<file path="config.mk">
export PLATFORM = asap7
export DESIGN_NAME = hack_mem_bus_ctrl
export DESIGN_NICKNAME = d
export VERILOG_FILES = /design/src/rtl/hack_mem_bus_ctrl.sv
export SDC_FILE = /design/constraint.sdc
export NUM_CORES = 1
export LEC_CHECK = 0
export BUFFER_PORTS_ARGS = -buffer_cell BUFx2_ASAP7_75t_R
export CAP_MARGIN = 10
export CORE_MARGIN = 0.5
export CORE_UTILIZATION = 28
export CORNER = BC
export CTS_CLUSTER_DIAMETER = 50
export DETAILED_ROUTE_END_ITERATION = 10
export GPL_TIMING_DRIVEN = 0
export PLACE_DENSITY = 0.55
export REMOVE_ABC_BUFFERS = 1
export SYNTH_ARGS = -nofsm -noshare
export SYNTH_HDL_FRONTEND = slang
export SYNTH_SLANG_ARGS = --single-unit
</file>
<file path="constraint.sdc">
# times in ps, capacitances in fF
create_clock -name clk -period 425 [get_ports clk]
set_input_delay 63.75 -clock clk [delete_from_list [all_inputs] [get_ports clk]]
set_output_delay 63.75 -clock clk [all_outputs]
set_load 5 [all_outputs]
</file>
<file path="src/rtl/hack_mem_bus_ctrl.sv">
// Hack CPU data-memory bus sequencer: latch request, decode, drive RAM or I/O, ack.
// Ack arrives 3 cycles after request for RAM/I/O (plus RAM waits), 2 for unmapped; CPU stalls until then.
module hack_mem_bus_ctrl #(
  parameter int TIMEOUT_CYCLES = 15
) (
  input  logic        clk,
  input  logic        reset,
  input  logic        cpu_req,
  input  logic        cpu_we,
  input  logic [15:0] cpu_addr,
  input  logic [15:0] cpu_wdata,
  output logic [15:0] cpu_rdata,
  output logic        cpu_stall,
  output logic        cpu_ack,
  output logic        bus_err,
  output logic [15:0] dec_addr,
  input  logic [2:0]  slave_sel,
  output logic [13:0] ram_addr,
  output logic [15:0] ram_wdata,
  output logic        ram_re,
  output logic        ram_we,
  input  logic [15:0] ram_rdata,
  input  logic        ram_ready,
  output logic        io_re,
  output logic        io_we,
  output logic [15:0] io_wdata,
  input  logic [15:0] io_rdata
);

  localparam logic [1:0] IDLE   = 2'd0;
  localparam logic [1:0] DECODE = 2'd1;
  localparam logic [1:0] ACCESS = 2'd2;
  localparam logic [1:0] DONE   = 2'd3;

  localparam int CW = $clog2(TIMEOUT_CYCLES + 1);
  localparam logic [CW-1:0] LAST_WAIT = CW'(TIMEOUT_CYCLES - 1);

  logic [1:0]    state;
  logic [15:0]   addr_q;
  logic [15:0]   wdata_q;
  logic          we_q;
  logic [2:0]    sel_q;
  logic [CW-1:0] cnt;
  logic          err_q;
  logic [15:0]   rdata_q;

  logic ram_sel;
  logic io_sel;
  logic dec_ok;

  assign ram_sel = (sel_q == 3'b001);
  assign io_sel  = (sel_q == 3'b010);
  assign dec_ok  = (slave_sel == 3'b001) || (slave_sel == 3'b010);

  always_ff @(posedge clk) begin
    if (reset) begin
      state   <= IDLE;
      addr_q  <= '0;
      wdata_q <= '0;
      we_q    <= 1'b0;
      sel_q   <= '0;
      cnt     <= '0;
      err_q   <= 1'b0;
      rdata_q <= '0;
    end else begin
      case (state)
        IDLE: begin
          if (cpu_req) begin
            addr_q  <= cpu_addr;
            wdata_q <= cpu_wdata;
            we_q    <= cpu_we;
            state   <= DECODE;
          end
        end
        DECODE: begin
          sel_q <= slave_sel;
          if (dec_ok) begin
            state <= ACCESS;
          end else begin
            err_q <= 1'b1;
            if (!we_q) rdata_q <= '0;
            state <= DONE;
          end
        end
        ACCESS: begin
          if (ram_sel) begin
            cnt <= cnt + 1'b1;
            if (ram_ready) begin
              if (!we_q) rdata_q <= ram_rdata;
              state <= DONE;
            end else if (cnt == LAST_WAIT) begin
              err_q <= 1'b1;
              if (!we_q) rdata_q <= '0;
              state <= DONE;
            end
          end else if (io_sel) begin
            if (!we_q) rdata_q <= io_rdata;
            state <= DONE;
          end else begin
            // Unreachable: DECODE only enters ACCESS with a valid select.
            err_q <= 1'b1;
            state <= DONE;
          end
        end
        DONE: begin
          cnt   <= '0;
          err_q <= 1'b0;
          state <= IDLE;
        end
        default: state <= IDLE;
      endcase
    end
  end

  // Strobes are decoded from state so they drop on the same edge that leaves ACCESS.
  assign ram_re    = (state == ACCESS) && ram_sel && !we_q;
  assign ram_we    = (state == ACCESS) && ram_sel &&  we_q;
  assign io_re     = (state == ACCESS) && io_sel  && !we_q;
  assign io_we     = (state == ACCESS) && io_sel  &&  we_q;

  assign dec_addr  = addr_q;
  assign ram_addr  = addr_q[13:0];
  assign ram_wdata = wdata_q;
  assign io_wdata  = wdata_q;

  assign cpu_rdata = rdata_q;
  assign cpu_ack   = (state == DONE);
  assign bus_err   = (state == DONE) && err_q;
  assign cpu_stall = ((state == IDLE) && cpu_req) || (state == DECODE) || (state == ACCESS);

endmodule
</file>
==> results of run 1 <==
cell type report:
type / instances / share of cell area, %
sequential: 59 / 28.5
clock inverter: 1 / 0.121
timing repair buffer: 156 / 18.9
multi-input combinational: 214 / 40.2
clock buffer: 15 / 2.47
tap: 96 / 4.64
inverter: 69 / 5.17
routing by layer:
metal  vias to the layer above  part of all wire [%]  track usage (%)
M7                           -                     0                0
M6                           0                     0                0
M2                        2068                    42             16.3
M1                        1551                     -                -
M3                         277                    39             11.5
M4                          50                    15             4.04
M5                           0                   3.9             2.72
sequential cells by signal, indices dropped and copies added, names as in the netlist:
signal / count
err_q: 1
cnt: 4
sel_q: 3
state: 2
we_q: 1
dec_addr: 16
io_wdata: 16
cpu_rdata: 16
worst max-delay path: cells and delay by family (launching register included):
kind / cells / cell delay [ps]
buf+inv: 2 / 36
flops: 1 / 64
simple gates: 2 / 78
logic make-up (layout without fill, tap and decap cells):
group	Yosys count	in the layout	synth area share [%]
buf+inv	126	241	15.3
xor+xnor	2	2	0.655
compound gates	121	121	31.7
simple gates	91	91	17.2
flops	59	59	35.1
final timing paths:
check / startpoint / end / slack [ps] / depth (start not counted)
setup / recovery: state[1] / io_re / 134 / 4
setup reg to reg: state[1] / io_wdata[11] / 168 / 3
hold / removal: cpu_addr[10] / dec_addr[10] / 37 / 2
hold reg to reg: err_q / err_q / 42 / 1
stage by stage:
step,utilization [%],instances,hold slack [ps]
6_report,35.3,610,36.7
5_1_grt,35.3,610,33.0
4_1_cts,35.3,610,35.2
3_5_place_dp,34.4,594,42.2
3_3_place_gp,34.4,594,41.9
2_1_floorplan,-,342,40.3
power by group through the flow:
stage,registers [mW],clock network (mW),logic [mW]
global route,0.276,0.164,0.273
global placement,0.280,0,0.261
CTS,0.274,0.158,0.263
floorplan,0.278,0,0.189
finish,0.274,0.154,0.262
detailed placement,0.280,0,0.262
cell usage after synthesis, drive strengths merged, types with 2 or more instances:
cell    instances  area [um2]
OA211          44        5.13
DFFHQN         59        17.2
BUF            57        4.39
NOR2            5       0.496
OA21           20        2.04
AO21            6       0.525
OAI21          11        1.28
AOI211         25        4.37
INV            69        3.12
AND3           11       0.962
OA22            8        1.17
OR3            13        1.14
OR2             3       0.262
AND2            5       0.437
AND4           11        1.12
AOI21           3       0.350
NAND2          40        3.50
OAI22           2       0.292
==> results.yml, run 1 <==
floorplanning:
  row_count: 48
  die_width_um: 14.2
  die_area_um2: 202
  die_y_um: 14.2
  core_um2: 171
  start_util_pct: 28.7
  ios: 157
clocking:
  post_cts_resized: 0
  cts_setup_buffers: 0
  clock_latency_ps: 46
  clk_path_buf_depth: 2
  cts_tree: "built"
  clkSinkCount: 59
  cts_buffers: 9
  htree_levels: 3
  ctsHoldBuffers: 0
  root_buffer: "BUFx4"
  path_clk_slew_ps: 15
cells_and_area:
  seqCellArea_um2: 17.2
  layout_commonest_cell: "BUFx2"
  diodes: 0
  fill_cells: 851
  drive_gt1_share_pct: 50.6
  design_area_um2: 60.3
  final_cell_mix: "BUFx2, INVx1, DFFHQNx1"
  multi_input_area_um2: 24.3
  syn_to_final_growth_pct: 23.2
  layout.nets: 581
sta:
  setup_ws_ps: 134
  worst_slew_pin_slew_ps: 239
  setup_tns_ps: 0
  clock_skew_ps: 2.64
  finalSetupViolations: 0
  slew_viol_final: 0
  finalHoldViolations: 0
  max_freq_mhz: 3430
  finalCritPeriodShare_pct: 68.6
  relSlewSlack_pct: 25.2
  min_period_ps: 291
  rsz0062_at_grt: "no"
yosys:
  yosys_warnings: 1
  ys_types: 31
  async_flop_share_pct: 0
  synth-seq-area-share_pct: 35.1
  synthCells: 399
  syn_area_per_cell_um2: 0.123
  syn-cell-area_um2: 49.0
  synth_ff_type: "DFFHQNx1"
  synth-seq-cells: 59
detailed_routing:
  drcViolationCount: 0
  antenna_left: 0
  first_pass_iters: 4
  wire_per_inst_um: 1.87
  m3_length_um: 447
  vias: 3946
  wl_m2_um: 474
  wl_m4_um: 172
  drt-total-wl_um: 1140
  via_per_inst: 6.47
  first_iter_violations: 81
worst_hold_path:
  hold_class: "in -> reg"
pwr:
  switching_share_pct: 36.6
  clockPowerShare_pct: 22.3
  seq_power_share_pct: 39.7
  intPower_mw: 0.437
  leakage_nw: 34.2
  combPwrFrac_pct: 38.0
  power_mw: 0.689
  power_density_mw_per_mm2: 11400
  vdd_drop_max_mv: 1.94
  power_switching_mw: 0.252
setup_path:
  crit_chain: "INVx5 > AND2x2 > AND4x1 > BUFx2"
  cpMaxStageDelayCell: "DFFHQNx1"
  critPathLaunchType: "flop"
  crit_path_max_fanout: 28
  cp_slowest_stage_delay_ps: 64
  worstPathArrival_ps: 228
  path_class: "reg -> out"
  worstPathRequired_ps: 361
  critPathCaptureType: "output port"
run_status:
  status: "finished clean"
grt:
  track_usage_pct: 6.99
  grt_max_degree: 67
  grt_pass1_wl_um: 1790
  grt_pass1_vias: 3841
  overflow: 0
place:
  gp_congestion: 0.568
  hpwlAfterDp_um: 810
  pre_cts_ws_ps: 146
  placed_cell_area_um2: 58.8
  port_buffers: 156
run:
  maxCapViolCount: 0
(Power assumes the default switching activity.)
==> run 2: changes to the inputs <==
Settings changed: PLACE_DENSITY 0.55 to 0.57.
Clock period 425 ps to 250 ps, I/O delays scaled along.
==> run 2 against run 1 <==
  * Count of clock-buffer cells in the layout is 1 higher
  * Sequential share of layout area down 0.38 points
  * Die area unchanged
  * Non-clock buffer count grew 4
  * Total power is 78% higher
  * Utilization rose by 0.50 points
  * Combinational power up 71%
  * Critical path depth down 1
  * First-iteration DRC count increased by 21%
  * Final cell count increased by 0.66%
  * Global-route usage down 0.063 points
  * Sequential cell count is the same
  * Largest power group unchanged
==> results.yml, run 2 (synthesis gave the netlist of run 1 again) <==
floorplanning:
  die_y_um: 14.2
  die_area_um2: 202
  start_util_pct: 28.7
  die_width_um: 14.2
  ios: 157
  core_um2: 171
  row_count: 48
detailed_routing:
  via_per_inst: 6.36
  drcViolationCount: 0
  antenna_left: 0
  first_iter_violations: 98
  wire_per_inst_um: 1.86
  first_pass_iters: 4
  drt-total-wl_um: 1140
  vias: 3907
cells_and_area:
  drive_gt1_share_pct: 51.2
  diodes: 0
  fill_cells: 820
  layout.nets: 585
  stdcell_count: 614
  layout_commonest_cell: "BUFx2"
  final_cell_mix: "BUFx2, INVx1, DFFHQNx1"
  syn_to_final_growth_pct: 24.9
sta:
  clock_skew_ps: 2.71
  finalSetupViolations: 0
  finalHoldViolations: 0
  hold_slack_ps: 10.2
  max_freq_mhz: 4220
  finalCritPeriodShare_pct: 94.8
  rsz0062_at_grt: "no"
  worst_slew_pin_slew_ps: 160
  slew_viol_final: 0
  min_period_ps: 237
  relSlewSlack_pct: 49.9
clocking:
  cts_buffers: 9
  clkSinkCount: 59
  ctsHoldBuffers: 0
  clock_latency_ps: 45
  clk_path_buf_depth: 2
  cts_tree: "built"
  path_clk_slew_ps: 16
  htree_levels: 3
  root_buffer: "BUFx4"
pwr:
  vdd_drop_max_mv: 4.61
  seq_power_share_pct: 37.8
  switching_share_pct: 34.9
  power_density_mw_per_mm2: 20100
  combPwrFrac_pct: 36.5
  power_switching_mw: 0.429
  leakage_nw: 35.3
  intPower_mw: 0.799
  clockPowerShare_pct: 25.6
grt:
  grt_pass1_vias: 3765
  grtUsagem3_pct: 11.7
  gr-usage-m4_pct: 4.02
  grt_pass1_wl_um: 1750
  overflow: 0
  track_usage_pct: 6.93
  grt_max_degree: 67
  gr-usage-m2_pct: 15.8
  top_usage_layer: "M2"
run_status:
  status: "finished clean"
setup_path:
  path_class: "reg -> out"
  crit_chain: "AND2x4 > AND4x1 > BUFx2"
  cp.buffers_inverters: 1
  cp_top_family: "simple AND/OR/NAND/NOR gates"
  worstPathArrival_ps: 200
  crit_path_max_fanout: 28
  critPathLaunchType: "flop"
  cpMaxStageDelayCell: "DFFHQNx1"
  critPathCaptureType: "output port"
  worstPathRequired_ps: 213
  cp_slowest_stage_delay_ps: 64
place:
  hpwlAfterDp_um: 819
  dpl.cell_count: 594
  gp_congestion: 0.571
  port_buffers: 156
run:
  maxCapViolCount: 0
worst_hold_path:
  hold_class: "in -> reg"
## run 2: changes by cell type in the layout (fill, tap and decap cells not counted)
| cell | before | now |
|---|---|---|
| AND2x4 | 0 | 1 |
| INVx3 | 2 | 1 |
| AND2x2 | 5 | 4 |
| BUFx4f | 3 | 0 |
| BUFx3 | 0 | 3 |
| OR2x4 | 0 | 1 |
| BUFx12 | 0 | 3 |
| BUFx6f | 0 | 1 |
| OR2x2 | 3 | 2 |
| DFFHQNx1 | 59 | 58 |
| DFFHQNx2 | 0 | 1 |
| BUFx2 | 159 | 160 |
## run 2: metal layers
metal  routed length (um)  vias to the layer above
M5                     35                        0
M6                      0                        0
M1                      -                     1559
M7                      0                        -
M4                    156                       46
M2                    477                     2021
M3                    472                      281
## run 2: path summary, 6_finish.rpt
path | slack (ps) | cells after the start | end | startpoint
min | 10 | 2 | dec_addr[6] | cpu_addr[6]
min reg2reg | 42 | 1 | err_q | err_q
max reg2reg | 17 | 5 | cpu_rdata[2] | sel_q[0]
max | 13 | 3 | io_re | state[0]
## run 2: final cells by class
| class | instances | area (um2) | area share [%] |
|---|---|---|---|
| well taps | 96 | 2.80 | 4.58 |
| flip-flops and latches | 59 | 17.2 | 28.1 |
| clock buffers | 16 | 1.91 | 3.12 |
| multi-input cells | 214 | 24.3 | 39.8 |
| repair buffers | 160 | 11.8 | 19.3 |
| inverters | 69 | 3.12 | 5.10 |
## run 2: timing repair
item	in CTS	in global routing
gates resized for setup	2	1
endpoints found under the setup margin	2	42
pin swaps	0	1
setup buffers	0	4
gates cloned	0	0
## run 2: worst register-to-register path, stage delays in order, from the launching register on
cell      delay [ps]
DFFHQNx1          46
INVx1             17
AND3x1            63
OA211x2           63
OA22x2            20
AOI211x1          11
## run 2: power groups by stage
stage	clock network, mW	logic (mW)	registers [mW]
5_1_grt	0.331	0.467	0.468
6_report	0.315	0.449	0.465
3_5_place_dp	0	0.444	0.477
4_1_cts	0.321	0.446	0.466
2_1_floorplan	0	0.322	0.472
3_3_place_gp	0	0.442	0.476
## run 2: stage by stage
stage	TNS [ps]	worst slack, ps	util, %	instance area, um2	total power, mW
floorplan	0	29.9	-	44.6	0.793
global placement	0	1.16	34.4	58.8	0.919
detailed placement	-0.261	-0.231	34.4	58.8	0.921
CTS	0	1.41	35.6	60.7	1.23
global route	0	4.65	35.8	61.2	1.27
finish	0	13.0	35.8	61.2	1.23
==> run 3: changes to the inputs <==
Settings changed: CORE_UTILIZATION 28 to 38, PLACE_DENSITY 0.57 to 0.72.
==> run 3 against run 2 <==
  * Register-to-register slack got worse by 9 ps
  * Largest power group unchanged
  * Total power increased by 3.1%
  * Critical path type is now reg -> reg
  * Fmax decreased by 2.0%
==> results.yml, run 3 (synthesis gave the netlist of run 1 again) <==
clocking:
  ctsHoldBuffers: 0
  clkSinkCount: 59
  cts_setup_buffers: 0
  htree_levels: 3
  clk_path_buf_depth: 2
  clock_latency_ps: 45
  cts_tree: "built"
  cts_buffers: 9
  root_buffer: "BUFx4"
  path_clk_slew_ps: 16
floorplanning:
  die_width_um: 12.4
  core_um2: 125
  die_area_um2: 153
  start_util_pct: 39.2
  row_count: 41
  die_y_um: 12.4
  ios: 157
sta:
  relSlewSlack_pct: 50.7
  finalHoldViolations: 0
  worst_slew_pin_slew_ps: 158
  max_freq_mhz: 4130
  hold_slack_ps: 10.8
  setup_ws_ps: 8.08
  min_period_ps: 242
  finalSetupViolations: 0
  clock_skew_ps: 2.66
  setup_tns_ps: 0
  slew_viol_final: 0
  rsz0062_at_grt: "no"
  finalCritPeriodShare_pct: 96.8
cells_and_area:
  drive_gt1_share_pct: 50.8
  seqCellArea_um2: 17.2
  layout.nets: 581
  layout_commonest_cell: "BUFx2"
  final_cell_mix: "BUFx2, INVx1, DFFHQNx1"
  syn_to_final_growth_pct: 23.9
  fill_cells: 603
  multi_input_area_um2: 24.3
  diodes: 0
  design_area_um2: 60.7
setup_path:
  cp.depth: 5
  crit_chain: "INVx3 > OR3x1 > OAI22x1 > NOR2x2 > AOI211x1"
  r2r_cells: 5
  cp.buffers_inverters: 1
  worstPathRequired_ps: 282
  worstPathArrival_ps: 274
  cpMaxStageDelayCell: "DFFHQNx1"
  critPathLaunchType: "flop"
  cp_top_family: "simple AND/OR/NAND/NOR gates"
  critPathCaptureType: "flop"
  crit_path_max_fanout: 17
  cp_slowest_stage_delay_ps: 64
  path_class: "reg -> reg"
grt:
  grt_pass1_vias: 3843
  track_usage_pct: 8.60
  grt_max_degree: 67
  overflow: 0
  grt_pass1_wl_um: 1710
run:
  maxCapViolCount: 0
pwr:
  intPower_mw: 0.830
  switching_share_pct: 34.5
  power_switching_mw: 0.436
  combPwrFrac_pct: 34.8
  clockPowerShare_pct: 28.4
  vdd_drop_max_mv: 6.25
  leakage_nw: 35.2
  power_density_mw_per_mm2: 20900
  seq_power_share_pct: 36.8
detailed_routing:
  antenna_left: 0
  vias: 3930
  wire_per_inst_um: 1.80
  drt-total-wl_um: 1070
  via_per_inst: 6.59
  drcViolationCount: 0
  first_iter_violations: 33
  first_pass_iters: 3
place:
  pre_cts_ws_ps: 2.95
  placed_cell_area_um2: 58.3
  gp_congestion: 0.589
  port_buffers: 156
  hpwlAfterDp_um: 775
run_status:
  status: "finished clean"
worst_hold_path:
  min_delay_path_depth: 2
  hold_class: "in -> reg"
==> run 3: cell count changes in the layout (fill, tap and decap cells not counted) <==
cell	delta
BUFx3	-3
BUFx4f	+3
BUFx24	+1
BUFx2	-4
BUFx12	-1
INVx3	+1
BUFx6f	-1
==> run 3: area by class of cell <==
cell class | instances | share of cell area [%]
Clock buffer | 15 | 3.58
Clock inverter | 1 | 0.120
Inverter | 69 | 5.14
Multi-Input combinational cell | 214 | 40.1
Sequential cell | 59 | 28.4
Tap cell | 82 | 3.94
Timing Repair Buffer | 156 | 18.7
==> run 3: final timing paths <==
check / to / slack (ps) / from
worst max-delay path: cpu_rdata[2] / 8 / state[0]
worst min-delay path: dec_addr[13] / 11 / cpu_addr[13]
worst max register to register: cpu_rdata[2] / 8 / state[0]
worst min register to register: err_q / 42 / err_q
==> run 3: power groups by stage <==
stage | sequential [mW] | clock, mW | combinational [mW]
after global routing | 0.469 | 0.376 | 0.458
after CTS | 0.466 | 0.365 | 0.444
final | 0.466 | 0.360 | 0.440
after detailed placement | 0.477 | 0 | 0.442
after floorplan | 0.472 | 0 | 0.322
after global placement | 0.476 | 0 | 0.439
==> run 3: metal layers <==
layer | vias up | global-route usage [%] | wire length [um]
M3 | 313 | 15.8 | 472
M1 | 1551 | - | -
M4 | 55 | 4.74 | 150
M2 | 2011 | 18.7 | 405
M5 | 0 | 3.28 | 42
M6 | 0 | 0 | 0
M7 | - | 0 | 0
==> run 3: timing repair <==
| item | CTS | global route |
|---|---|---|
| cloned | 0 | 0 |
| gates resized for setup | 1 | 2 |
| endpoints found under the hold margin | 0 | 0 |
| setup endpoints to repair | 2 | 32 |
==> run 3: metrics by stage <==
step | utilization, % | instances | power, mW
4_1_cts | 48.5 | 596 | 1.27
2_1_floorplan | - | 342 | 0.793
6_report | 48.6 | 596 | 1.27
3_5_place_dp | 46.7 | 580 | 0.920
3_3_place_gp | 46.7 | 580 | 0.916
5_1_grt | 48.6 | 596 | 1.30
